$ cat config.mk
export PLATFORM = asap7
export DESIGN_NAME = shift_sequencer
export DESIGN_NICKNAME = d
export VERILOG_FILES = /design/src/rtl/shift_sequencer_pkg.sv /design/src/rtl/shift_sequencer_sll.sv /design/src/rtl/shift_sequencer.sv
export SDC_FILE = /design/constraint.sdc
export NUM_CORES = 1
export LEC_CHECK = 0
export ABC_AREA = 0
export BUFFER_PORTS_ARGS = -buffer_cell BUFx4_ASAP7_75t_R
export CAP_MARGIN = 25
export CORE_ASPECT_RATIO = 0.7
export CORE_MARGIN = 1
export CORE_UTILIZATION = 37
export CORNER = TC
export CTS_BUF_LIST = BUFx4_ASAP7_75t_R
export CTS_CLUSTER_DIAMETER = 10
export DETAILED_ROUTE_END_ITERATION = 6
export HOLD_SLACK_MARGIN = 12.0
export PLACE_DENSITY = 0.64
export RECOVER_POWER = 50
export SLEW_MARGIN = 10
export SYNTH_ARGS = -nofsm -noshare
export SYNTH_HDL_FRONTEND = slang
export SYNTH_HIERARCHICAL = 1
export SYNTH_MINIMUM_KEEP_SIZE = 0
export SYNTH_SLANG_ARGS = --single-unit
$ cat constraint.sdc
# times in ps, capacitances in fF
create_clock -name clk -period 500 [get_ports clk]
set_clock_uncertainty 15 [all_clocks]
set_input_delay 25 -clock clk [delete_from_list [all_inputs] [get_ports clk]]
set_output_delay 25 -clock clk [all_outputs]
set_load 5 [all_outputs]
$ cat src/rtl/shift_sequencer_pkg.sv
// Shared types, widths and helpers for the multi-pass shift sequencer.
// The SHIFT_SEQ_RIGHT_EN build option is handled in shift_sequencer.sv.
package shift_sequencer_pkg;

    localparam int DATA_W   = 32;
    localparam int SHAMT_W  = 5;
    localparam int STEP_MAX = 7;
    localparam int STEP_W   = 3;
    localparam int SEL_W    = 5;
    localparam int PASS_W   = 3;

    typedef enum logic [1:0] {
        ST_IDLE  = 2'd0,
        ST_SHIFT = 2'd1,
        ST_DONE  = 2'd2
    } state_t;

    function automatic logic [DATA_W-1:0] bit_reverse(input logic [DATA_W-1:0] d);
        logic [DATA_W-1:0] r;
        r = '0;
        for (int i = 0; i < DATA_W; i++) begin
            r[i] = d[DATA_W-1-i];
        end
        return r;
    endfunction

    // Largest amount a single sll pass may take out of the remaining shift.
    function automatic logic [STEP_W-1:0] step_of(input logic [SHAMT_W-1:0] rem);
        if (rem > SHAMT_W'(STEP_MAX)) begin
            return STEP_W'(STEP_MAX);
        end
        return rem[STEP_W-1:0];
    endfunction

endpackage

$ cat src/rtl/shift_sequencer_sll.sv
// Combinational 32-bit logical-left barrel stage; zeros fill vacated LSBs.
// Built as log2 stages so each select bit drives one mux rank.
module shift_sequencer_sll
    import shift_sequencer_pkg::*;
(
    input  logic [DATA_W-1:0] sll_in,
    input  logic [SEL_W-1:0]  select,
    output logic [DATA_W-1:0] sll_out
);

    logic [DATA_W-1:0] s0;
    logic [DATA_W-1:0] s1;
    logic [DATA_W-1:0] s2;
    logic [DATA_W-1:0] s3;

    assign s0      = select[0] ? {sll_in[DATA_W-2:0], 1'b0}  : sll_in;
    assign s1      = select[1] ? {s0[DATA_W-3:0], 2'b00}     : s0;
    assign s2      = select[2] ? {s1[DATA_W-5:0], 4'h0}      : s1;
    assign s3      = select[3] ? {s2[DATA_W-9:0], 8'h00}     : s2;
    assign sll_out = select[4] ? {s3[DATA_W-17:0], 16'h0000} : s3;

endmodule

$ cat src/rtl/shift_sequencer.sv
// Multi-pass shift controller that reuses one 0-7 bit sll stage per cycle.
// Define SHIFT_SEQ_RIGHT_EN to add in_dir and logical right shifts via bit reversal.
module shift_sequencer
    import shift_sequencer_pkg::*;
(
    input  logic               clk,
    input  logic               rst,
    input  logic               in_valid,
    output logic               in_ready,
    input  logic [DATA_W-1:0]  in_data,
    input  logic [SHAMT_W-1:0] in_shamt,
`ifdef SHIFT_SEQ_RIGHT_EN
    input  logic               in_dir,
`endif
    output logic               out_valid,
    input  logic               out_ready,
    output logic [DATA_W-1:0]  out_data,
    output logic               busy,
    output logic [PASS_W-1:0]  passes,
    output logic [1:0]         dbg_state
);

    // Handshakes: a transfer happens on a rising edge where valid and ready are
    // both high. in_ready is high only in IDLE, out_valid only in DONE; once
    // out_valid rises, out_data holds until out_ready takes it.

    state_t             state;
    logic [DATA_W-1:0]  acc;
    logic [SHAMT_W-1:0] rem;
    logic [STEP_W-1:0]  step;
    logic [DATA_W-1:0]  sll_next;
    logic               accept;
    logic [DATA_W-1:0]  load_value;

    assign step   = step_of(rem);
    assign accept = in_valid && in_ready;

    shift_sequencer_sll u_sll (
        .sll_in  (acc),
        .select  ({2'b00, step}),
        .sll_out (sll_next)
    );

`ifdef SHIFT_SEQ_RIGHT_EN
    logic dir;

    // Right shifts run through the same left stage on a mirrored operand.
    assign load_value = in_dir ? bit_reverse(in_data) : in_data;
    assign out_data   = dir ? bit_reverse(acc) : acc;

    always_ff @(posedge clk) begin
        if (rst) begin
            dir <= 1'b0;
        end else if (state == ST_IDLE && accept) begin
            dir <= in_dir;
        end
    end
`else
    assign load_value = in_data;
    assign out_data   = acc;
`endif

    always_ff @(posedge clk) begin
        if (rst) begin
            state     <= ST_IDLE;
            acc       <= '0;
            rem       <= '0;
            passes    <= '0;
            out_valid <= 1'b0;
            in_ready  <= 1'b1;
            busy      <= 1'b0;
        end else begin
            case (state)
                ST_IDLE: begin
                    if (accept) begin
                        acc      <= load_value;
                        rem      <= in_shamt;
                        passes   <= '0;
                        in_ready <= 1'b0;
                        busy     <= 1'b1;
                        if (in_shamt == '0) begin
                            state     <= ST_DONE;
                            out_valid <= 1'b1;
                        end else begin
                            state <= ST_SHIFT;
                        end
                    end
                end
                ST_SHIFT: begin
                    acc    <= sll_next;
                    rem    <= rem - SHAMT_W'(step);
                    passes <= passes + PASS_W'(1);
                    if (rem <= SHAMT_W'(STEP_MAX)) begin
                        state     <= ST_DONE;
                        out_valid <= 1'b1;
                    end
                end
                ST_DONE: begin
                    if (out_ready) begin
                        state     <= ST_IDLE;
                        out_valid <= 1'b0;
                        in_ready  <= 1'b1;
                        busy      <= 1'b0;
                    end
                end
                default: begin
                    state     <= ST_IDLE;
                    out_valid <= 1'b0;
                    in_ready  <= 1'b1;
                    busy      <= 1'b0;
                end
            endcase
        end
    end

    assign dbg_state = state;

endmodule
==> impl_metrics.ini, run 1 <==
[run_status]
outcome = finished, final reports clean

[synth]
syn_area_per_cell_um2 = 0.116
ys_warn_count = 33
synth_ff_type = DFFHQNx1
synth_comb_area_leader = compound AO/OA/AOI/OAI gates
synthArstFlopShare_pct = 0
ys_seq_area_share_pct = 18.5
synth_cell_types = 44
synth_xor_area_share_pct = 0
synth_cells = 608
synth_fa_ha_area_share_pct = 0
synth_compound_area_share_pct = 42.8
synth_area_um2 = 70.8
yosys_register_bits = 45
yosys.area_share.simple_pct = 27.3

[clock_network]
cts_sinks = 45
cts_buffer_depth = 2
clk_latency_ps = 61
path_clk_slew_ps = 31
clockRootBuffer = BUFx4
cts_buffers = 5
cts_max_level = 2
cts_setup_buffers = 0
cts_tree = built

[setup_path]
crit_top_cell = NAND2x1
cp-start-kind = flip-flop
path_delay_family = simple AND/OR/NAND/NOR gates
critPathMaxStageDelay_ps = 73
reg2reg_depth = 11
critPathBufInv = 2
critPathCaptureType = flip-flop
arrival_ps = 494
crit_cells = 11
worstPathCellList = AND2x2 -> NAND2x1 -> BUFx3 -> NOR2x1 -> NAND2x1 -> AND4x1 -> OA211x2 -> AND3x1 -> AOI21x1 -> AOI211x1 -> BUFx2
required_ps = 534
slowest_stage = NOR2x1
crit_type = flip-flop to flip-flop
critPathMaxFanout = 29

[global_routing]
use_m4_pct = 4.53
grt_usage_pct = 9.92
use_m2_pct = 25.4
grt_max_degree = 73
m3_usage_pct = 17.4
grt_pass1_wl_mm = 3.19
grt_pass1_vias = 6166
busiest_layer = M2
overflow = 0

[cells_and_area]
fin_area_um2 = 86.1
final_util_pct = 46.1
drive_above_1_share_pct = 41.1
antenna_cells = 0
area_growth_pct = 21.7
n_fill_cell = 929
layoutNonFillerInstCount = 845
nets = 801

[drt]
wl_per_cell_um = 2.51
drc = 0
drtPass1Iterations = 4
vias = 6825
vias_per_cell = 8.08
ant_nets = 0
first_iter_violations = 157
totalWireLength_mm = 2.12

[floorplanning]
coreArea_um2 = 187
fp.dieW_um = 18.5
initial_core_util_pct = 37.9
dieArea_um2 = 251
die_h_um = 13.6
rows = 42
ioPinCount = 81

[place]
routabilityCongestion = 0.645
dp_cells = 731
hpwl_mm = 1.52
dpl_cell_area_um2 = 77.7
port-buffer-count = 80

[timing]
tightestPinTransition_ps = 162
slew_headroom_pct = 49.3
rsz0062_at_grt = no
fin_crit_sh_pct = 92.0
slew_violations = 0
min_period_ps = 460
setup_viol = 0
clock.fmax_mhz = 2170
fin_tns_setup_ps = 0
hold_viol_final = 0

[hold_path]
hp-class = primary input to flip-flop
whs_path_depth = 2

[power_and_ir_drop]
power_density_mw_per_mm2 = 9760
power_leakage_nw = 71.3
peakVddDrop_v = 0.00444

[flow_run]
cap_violations = 0
## routing by layer
layer	routed length (µm)	vias to the layer above	share of wire, %
M3	905	629	43
M5	40	0	1.9
M1	-	2517	-
M7	0	-	0
M4	348	63	16
M6	0	0	0
M2	822	3616	39
## where the power goes
group / switching, W / internal (W)
Sequential: 0.0000157 / 0.000143
Clock: 0.0000422 / 0.0000214
Combinational: 0.000358 / 0.000260
Total: 0.000416 / 0.000424
## timing repair
action                    4_1_cts  5_1_grt
resized for setup               0        0
hold endpoints to repair       41        0
hold buffers                  106        0
## placed cells by master (no fill, tap or decap), types with 4 or more instances in the layout
master / n
BUFx3: 10
AND2x2: 35
OAI22x1: 11
AOI22x1: 9
OAI21x1: 6
AOI21x1: 55
NAND2x1: 35
TIELOx1: 4
AO211x2: 4
OR2x2: 9
NOR3x1: 5
BUFx2: 107
AO21x1: 18
OR3x1: 18
OA21x2: 18
AO221x1: 8
AO22x1: 17
AND4x1: 4
AOI211x1: 38
OA211x2: 28
BUFx4: 85
INVx1: 66
AND3x1: 78
NOR2x1: 13
OR4x1: 6
DFFHQNx1: 45
## kinds of logic after synthesis
kind of cell,after synthesis
other,1
DFF,45
buffers and inverters,123
and+or+nand+nor,211
AOI/OAI and AO/OA,228
## Yosys cell counts (2+ instances only)
cell / n / area, µm²
NOR3x1: 5 / 0.802
AO32x1: 3 / 0.350
AOI22x1: 9 / 1.31
AO33x2: 2 / 0.292
OAI22x1: 11 / 1.60
AND5x1: 3 / 0.350
AO22x2: 2 / 0.292
AND3x1: 78 / 6.82
INVx2: 2 / 0.117
NOR2x1: 13 / 1.14
OR2x2: 9 / 0.787
OA211x2: 28 / 3.27
AO21x1: 18 / 1.57
BUFx3: 8 / 0.700
OA21x2: 18 / 1.84
AOI211x1: 38 / 6.65
OAI21x1: 6 / 0.700
AND2x2: 35 / 3.06
OA33x2: 2 / 0.292
BUFx12f: 2 / 0.525
AOI21x1: 55 / 6.42
BUFx4f: 2 / 0.233
INVx1: 64 / 2.80
AO22x1: 17 / 2.23
BUFx2: 40 / 2.92
AO221x1: 8 / 1.17
NAND3x1: 2 / 0.321
OR4x1: 6 / 0.612
AND4x1: 4 / 0.408
DFFHQNx1: 45 / 13.1
OR3x1: 18 / 1.57
BUFx6f: 4 / 0.583
AOI221x1: 3 / 0.612
NAND2x1: 35 / 3.06
AO211x2: 4 / 0.933
## through the flow
step	hold slack, ps	power [W]	setup slack [ps]
after global routing	14.4	0.000867	24.6
after floorplan	19.1	0.000668	129
after global placement	43.4	0.000738	82.1
final	14.2	0.000841	39.8
after CTS	12.1	0.000831	48.1
after detailed placement	43.1	0.000743	76.0
## final timing paths
kind / start / slack, ps / endpoint
worst max-delay path: rem[3] / 40 / out_data[13]
worst min-delay path: rst / 14 / dbg_state[0]
worst max register to register: rem[3] / 40 / out_data[13]
worst min register to register: passes[2] / 49 / passes[2]
## layout make-up
class	instances	area [µm²]	share of cell area [%]
tap	84	2.45	2.84
inverter	67	2.97	3.45
sequential	45	13.1	15.2
clock buffer	5	0.510	0.593
timing repair buffer	198	17.0	19.7
tie	4	0.175	0.203
clock inverter	3	0.262	0.305
multi-input combinational	439	49.6	57.6
## registers in the layout, summed over array words and instances (netlist names)
signal / flops
busy: 1
in_ready: 1
dbg_state: 2
passes: 3
rem: 5
out_valid: 1
out_data: 32
Power figures use the tool's default switching activity.
==> run 2, diff against run 1 <==
--- a/config.mk
+++ b/config.mk
@@ -12,7 +12,7 @@
 export CORE_MARGIN = 1
 export CORE_UTILIZATION = 37
 export CORNER = TC
-export CTS_BUF_LIST = BUFx4_ASAP7_75t_R
+export CTS_BUF_LIST = BUFx8_ASAP7_75t_R BUFx16f_ASAP7_75t_R
 export CTS_CLUSTER_DIAMETER = 10
 export DETAILED_ROUTE_END_ITERATION = 6
 export HOLD_SLACK_MARGIN = 12.0
==> impl_metrics.ini, run 2 (same netlist as run 1, synthesis figures left out) <==
[cells_and_area]
largest_reg_flops = 32
final_cell_mix = BUFx4, AND3x1, INVx1
nets = 753
layoutNonFillerInstCount = 797
area_growth_pct = 17.6
drive_above_1_share_pct = 37.2
antenna_cells = 0
mostFrequentLayoutCell = BUFx4

[setup_path]
r2r_setup_slack_ps = 60
critPathMaxFanout = 29
crit_top_cell = NAND2x1
arrival_ps = 458
worstPathCellList = AND2x2 -> NAND2x1 -> BUFx3 -> NOR2x1 -> NAND2x1 -> AND4x1 -> OA211x2 -> AND3x1 -> AOI21x1 -> AOI211x1
slowest_stage = NOR2x1
crit_type = flip-flop to flip-flop
worstReg2RegStart = rem[3]
cp-start-kind = flip-flop
r2r_end = out_data[13]
critPathCaptureType = flip-flop
critPathMaxStageDelay_ps = 74
required_ps = 518
reg2reg_depth = 10

[clock_network]
cts_buffer_depth = 2
cts_max_level = 2
cts_sinks = 45
cts_setup_buffers = 0
clk_latency_ps = 51
cts_tree = built
path_clk_slew_ps = 20
cts_hold_buf = 55
cts_buffers = 5
clockRootBuffer = BUFx8
cts-resized-gates = 0

[power_and_ir_drop]
power_density_mw_per_mm2 = 10200
pwr-share-clk_pct = 10.9
power.switching_w = 0.000411
power_leakage_nw = 68.3
combinationalPowerShare_pct = 70.4
switching_share_pct = 48.4
fin_total_pwr_w = 0.000850
peakVddDrop_v = 0.00497
power_frac_seq_pct = 18.6
intPower_w = 0.000439

[place]
dp_cells = 731
routabilityCongestion = 0.645
hpwl_mm = 1.52
pre_cts_ws_ps = 76.0
port-buffer-count = 80

[timing]
timing.final.ws_setup_ps = 60.1
tightestPinTransition_ps = 159
slew_violations = 0
slew_headroom_pct = 50.3
rsz0062_at_grt = no
hold_viol_final = 0
fin_tns_setup_ps = 0
clock.fmax_mhz = 2270
min_period_ps = 440
fin_crit_sh_pct = 88.0
setup_viol = 0

[drt]
ant_nets = 0
drc = 0
drtPass1Iterations = 4
vias_per_cell = 8.31
first_iter_violations = 211
totalWireLength_mm = 2.07
wl_per_cell_um = 2.60
vias = 6623

[floorplanning]
coreArea_um2 = 187
initial_core_util_pct = 37.9
die_h_um = 13.6
fp.dieW_um = 18.5
rows = 42
ioPinCount = 81
dieArea_um2 = 251

[global_routing]
grt_pass1_wl_mm = 3.10
grt_pass1_vias = 5896
overflow = 0
grt_max_degree = 73
grt_usage_pct = 9.69

[hold_path]
hp-class = primary input to flip-flop
hold_start = in_data[23]
whs_path_depth = 4
hold_end = out_data[23]

[flow_run]
cap_violations = 0

[run_status]
outcome = finished, final reports clean
-- run 2: changes by cell type in the layout (fill, tap and decap cells not counted) --
cell	before	now
BUFx16f	0	1
BUFx2	107	60
BUFx8	0	5
BUFx4	85	80
INVx4	2	1
BUFx3	10	9
-- run 2: how the worst max path moves through the flow --
stage / startpoint / to
after detailed placement: rem[3] / out_data[13]
after global routing: rem[3] / out_data[13]
final: rem[3] / out_data[13]
after floorplan: rem[3] / out_data[22]
after CTS: rem[3] / out_data[13]
after global placement: rem[3] / out_data[13]
-- run 2: final cells by class --
class / instances / area [µm²]
multi-input combinational: 439 / 49.6
sequential: 45 / 13.1
timing repair buffer: 150 / 13.5
tie: 4 / 0.175
fill: 904 / 104
clock buffer: 6 / 1.20
inverter: 67 / 2.97
clock inverter: 2 / 0.175
tap: 84 / 2.45
-- run 2: power groups by stage --
| stage | Clock (W) | Combinational (W) | Sequential (W) |
|---|---|---|---|
| 2_1_floorplan | 0 | 0.000508 | 0.000160 |
| 3_3_place_gp | 0 | 0.000575 | 0.000163 |
| 3_5_place_dp | 0 | 0.000580 | 0.000163 |
| 4_1_cts | 0.0000945 | 0.000589 | 0.000159 |
| 5_1_grt | 0.0000972 | 0.000620 | 0.000160 |
| 6_report | 0.0000931 | 0.000599 | 0.000158 |
-- run 2: stage by stage --
step	hold slack (ps)	area (µm²)	util, %
floorplan	19.1	70.9	-
global placement	43.4	77.7	41.6
detailed placement	43.1	77.7	41.6
CTS	12.3	83.0	44.5
global route	12.3	83.2	44.6
finish	12.7	83.2	44.6
-- run 2: worst max-delay path: cells and delay by family, from the launching register on --
| family | cells | cell delay, ps |
|---|---|---|
| DFF | 1 | 64 |
| AOI/OAI and AO/OA | 3 | 56 |
| and+or+nand+nor | 6 | 229 |
| buffers and inverters | 1 | 52 |
-- run 2: per-layer routing --
layer / vias to the layer above / track usage (%) / routed length, µm
M7: - / 0 / 0
M6: 0 / 0 / 0
M4: 75 / 4.36 / 335
M1: 2421 / - / -
M3: 605 / 16.7 / 874
M5: 0 / 1.17 / 43
M2: 3522 / 25.1 / 819
==> run 3, diff against run 2 <==
==> constraint.sdc (replaced) <==
# times in ps, capacitances in fF
create_clock -name clk -period 430 [get_ports clk]
set_clock_uncertainty 15 [all_clocks]
set_input_delay 21.5 -clock clk [delete_from_list [all_inputs] [get_ports clk]]
set_output_delay 21.5 -clock clk [all_outputs]
set_load 5 [all_outputs]
==> impl_metrics.ini, run 3 (same netlist as run 1, synthesis figures left out) <==
[clock_network]
cts_buffer_depth = 2
clockRootBuffer = BUFx8
cts_max_level = 2
clk_latency_ps = 51
cts_buffers = 5
cts_tree = built
path_clk_slew_ps = 19
cts_sinks = 45
cts-resized-gates = 0

[timing]
fin_tns_setup_ps = 0
slew_violations = 0
fin_crit_sh_pct = 95.3
tightestPinTransition_ps = 197
setup_viol = 0
hold_viol_final = 0
rsz0062_at_grt = no
clock.fmax_mhz = 2440
slew_headroom_pct = 38.3
timing.final.ws_setup_ps = 20.2
min_period_ps = 410

[setup_path]
critPathMaxFanout = 16
r2r_setup_slack_ps = 20
critPathLaunch = rem[3]
reg2reg_depth = 11
cp-start-kind = flip-flop
arrival_ps = 429
crit_type = flip-flop to flip-flop
critPathCapture = out_data[16]
worstReg2RegStart = rem[3]
required_ps = 450
r2r_end = out_data[16]
critPathCaptureType = flip-flop

[drt]
wl_m4_um = 274
drtPass1Iterations = 6
vias = 6622
vias_per_cell = 8.12
wl_m3_um = 852
ant_nets = 0
first_iter_violations = 204
totalWireLength_mm = 2.02
drc = 0
wl_per_cell_um = 2.48
routedLengthm2_um = 852

[floorplanning]
fp.dieW_um = 18.5
initial_core_util_pct = 37.9
coreArea_um2 = 187
rows = 42
die_h_um = 13.6
ioPinCount = 81
dieArea_um2 = 251

[cells_and_area]
nets = 772
area_growth_pct = 19.9
antenna_cells = 0
drive_above_1_share_pct = 38.9
mostFrequentLayoutCell = BUFx4
largest_reg_flops = 32
regArea_um2 = 13.1
multi_input_area_um2 = 49.6
n_fill_cell = 924
final_cell_mix = BUFx4, AND3x1, BUFx2

[power_and_ir_drop]
power_density_mw_per_mm2 = 11800
power_leakage_nw = 70.2
peakVddDrop_v = 0.00567
fin_total_pwr_w = 0.00100

[global_routing]
grt_usage_pct = 9.67
grt_pass1_wl_mm = 3.15
grt_max_degree = 73
overflow = 0
grt_pass1_vias = 6016

[hold_path]
hp-class = primary input to flip-flop

[flow_run]
cap_violations = 0

[place]
port-buffer-count = 80
pre_cts_ws_ps = 31.3
routabilityCongestion = 0.663
hpwl_mm = 1.50

[run_status]
outcome = finished, final reports clean
run 3: cell type report:
cell class / count / area share (%)
Sequential cell: 45 / 15.5
Multi-Input combinational cell: 439 / 58.5
Tap cell: 84 / 2.89
Inverter: 67 / 3.52
Timing Repair Buffer: 169 / 17.8
Clock inverter: 2 / 0.206
Clock buffer: 6 / 1.41
Tie cell: 4 / 0.206
run 3: worst min-delay path by stage:
stage               depth (start not counted)   startpoint            to
floorplan                                   2  in_shamt[4]        rem[4]
global placement                            1         busy          busy
detailed placement                          1         busy          busy
CTS                                         4    out_ready          busy
global route                                2          rst  out_data[14]
finish                                      2          rst  out_data[13]
run 3: timing repair:
| action | 4_1_cts | 5_1_grt |
|---|---|---|
| hold buffers | 72 | 0 |
| endpoints found under the hold margin | 38 | 0 |
| setup buffers | 0 | 0 |
| setup endpoints to repair | 0 | 0 |
run 3: layer usage:
layer	track usage [%]	up-vias	part of all wire [%]
M1	-	2459	-
M6	0	0	0
M3	16.6	563	42
M7	0	-	0
M5	1.46	0	2.1
M4	3.44	54	14
M2	25.8	3546	42
run 3: worst max-delay path: stages, from the launching register on:
cell      delay, ps
DFFHQNx1         64
AND2x2           34
NAND2x1          21
INVx1            18
BUFx3            39
AOI21x1          36
AO22x1           42
OA33x2           39
NAND2x1          15
AND3x1           28
AOI21x1          11
AOI211x1         17
run 3: per-stage QoR:
step                hold WS (ps)  cell area, µm²  util [%]  std cells
floorplan                   15.6            70.9         -        611
global placement            43.4            78.3      41.9        736
detailed placement          43.2            78.3      41.9        736
CTS                         15.8            84.9      45.5        816
global route                17.0            84.9      45.4        816
finish                      12.8            84.9      45.4        816
run 3: power by group:
group          switching, W  internal (W)
registers         0.0000181      0.000166
clock network     0.0000493     0.0000578
logic              0.000414      0.000297
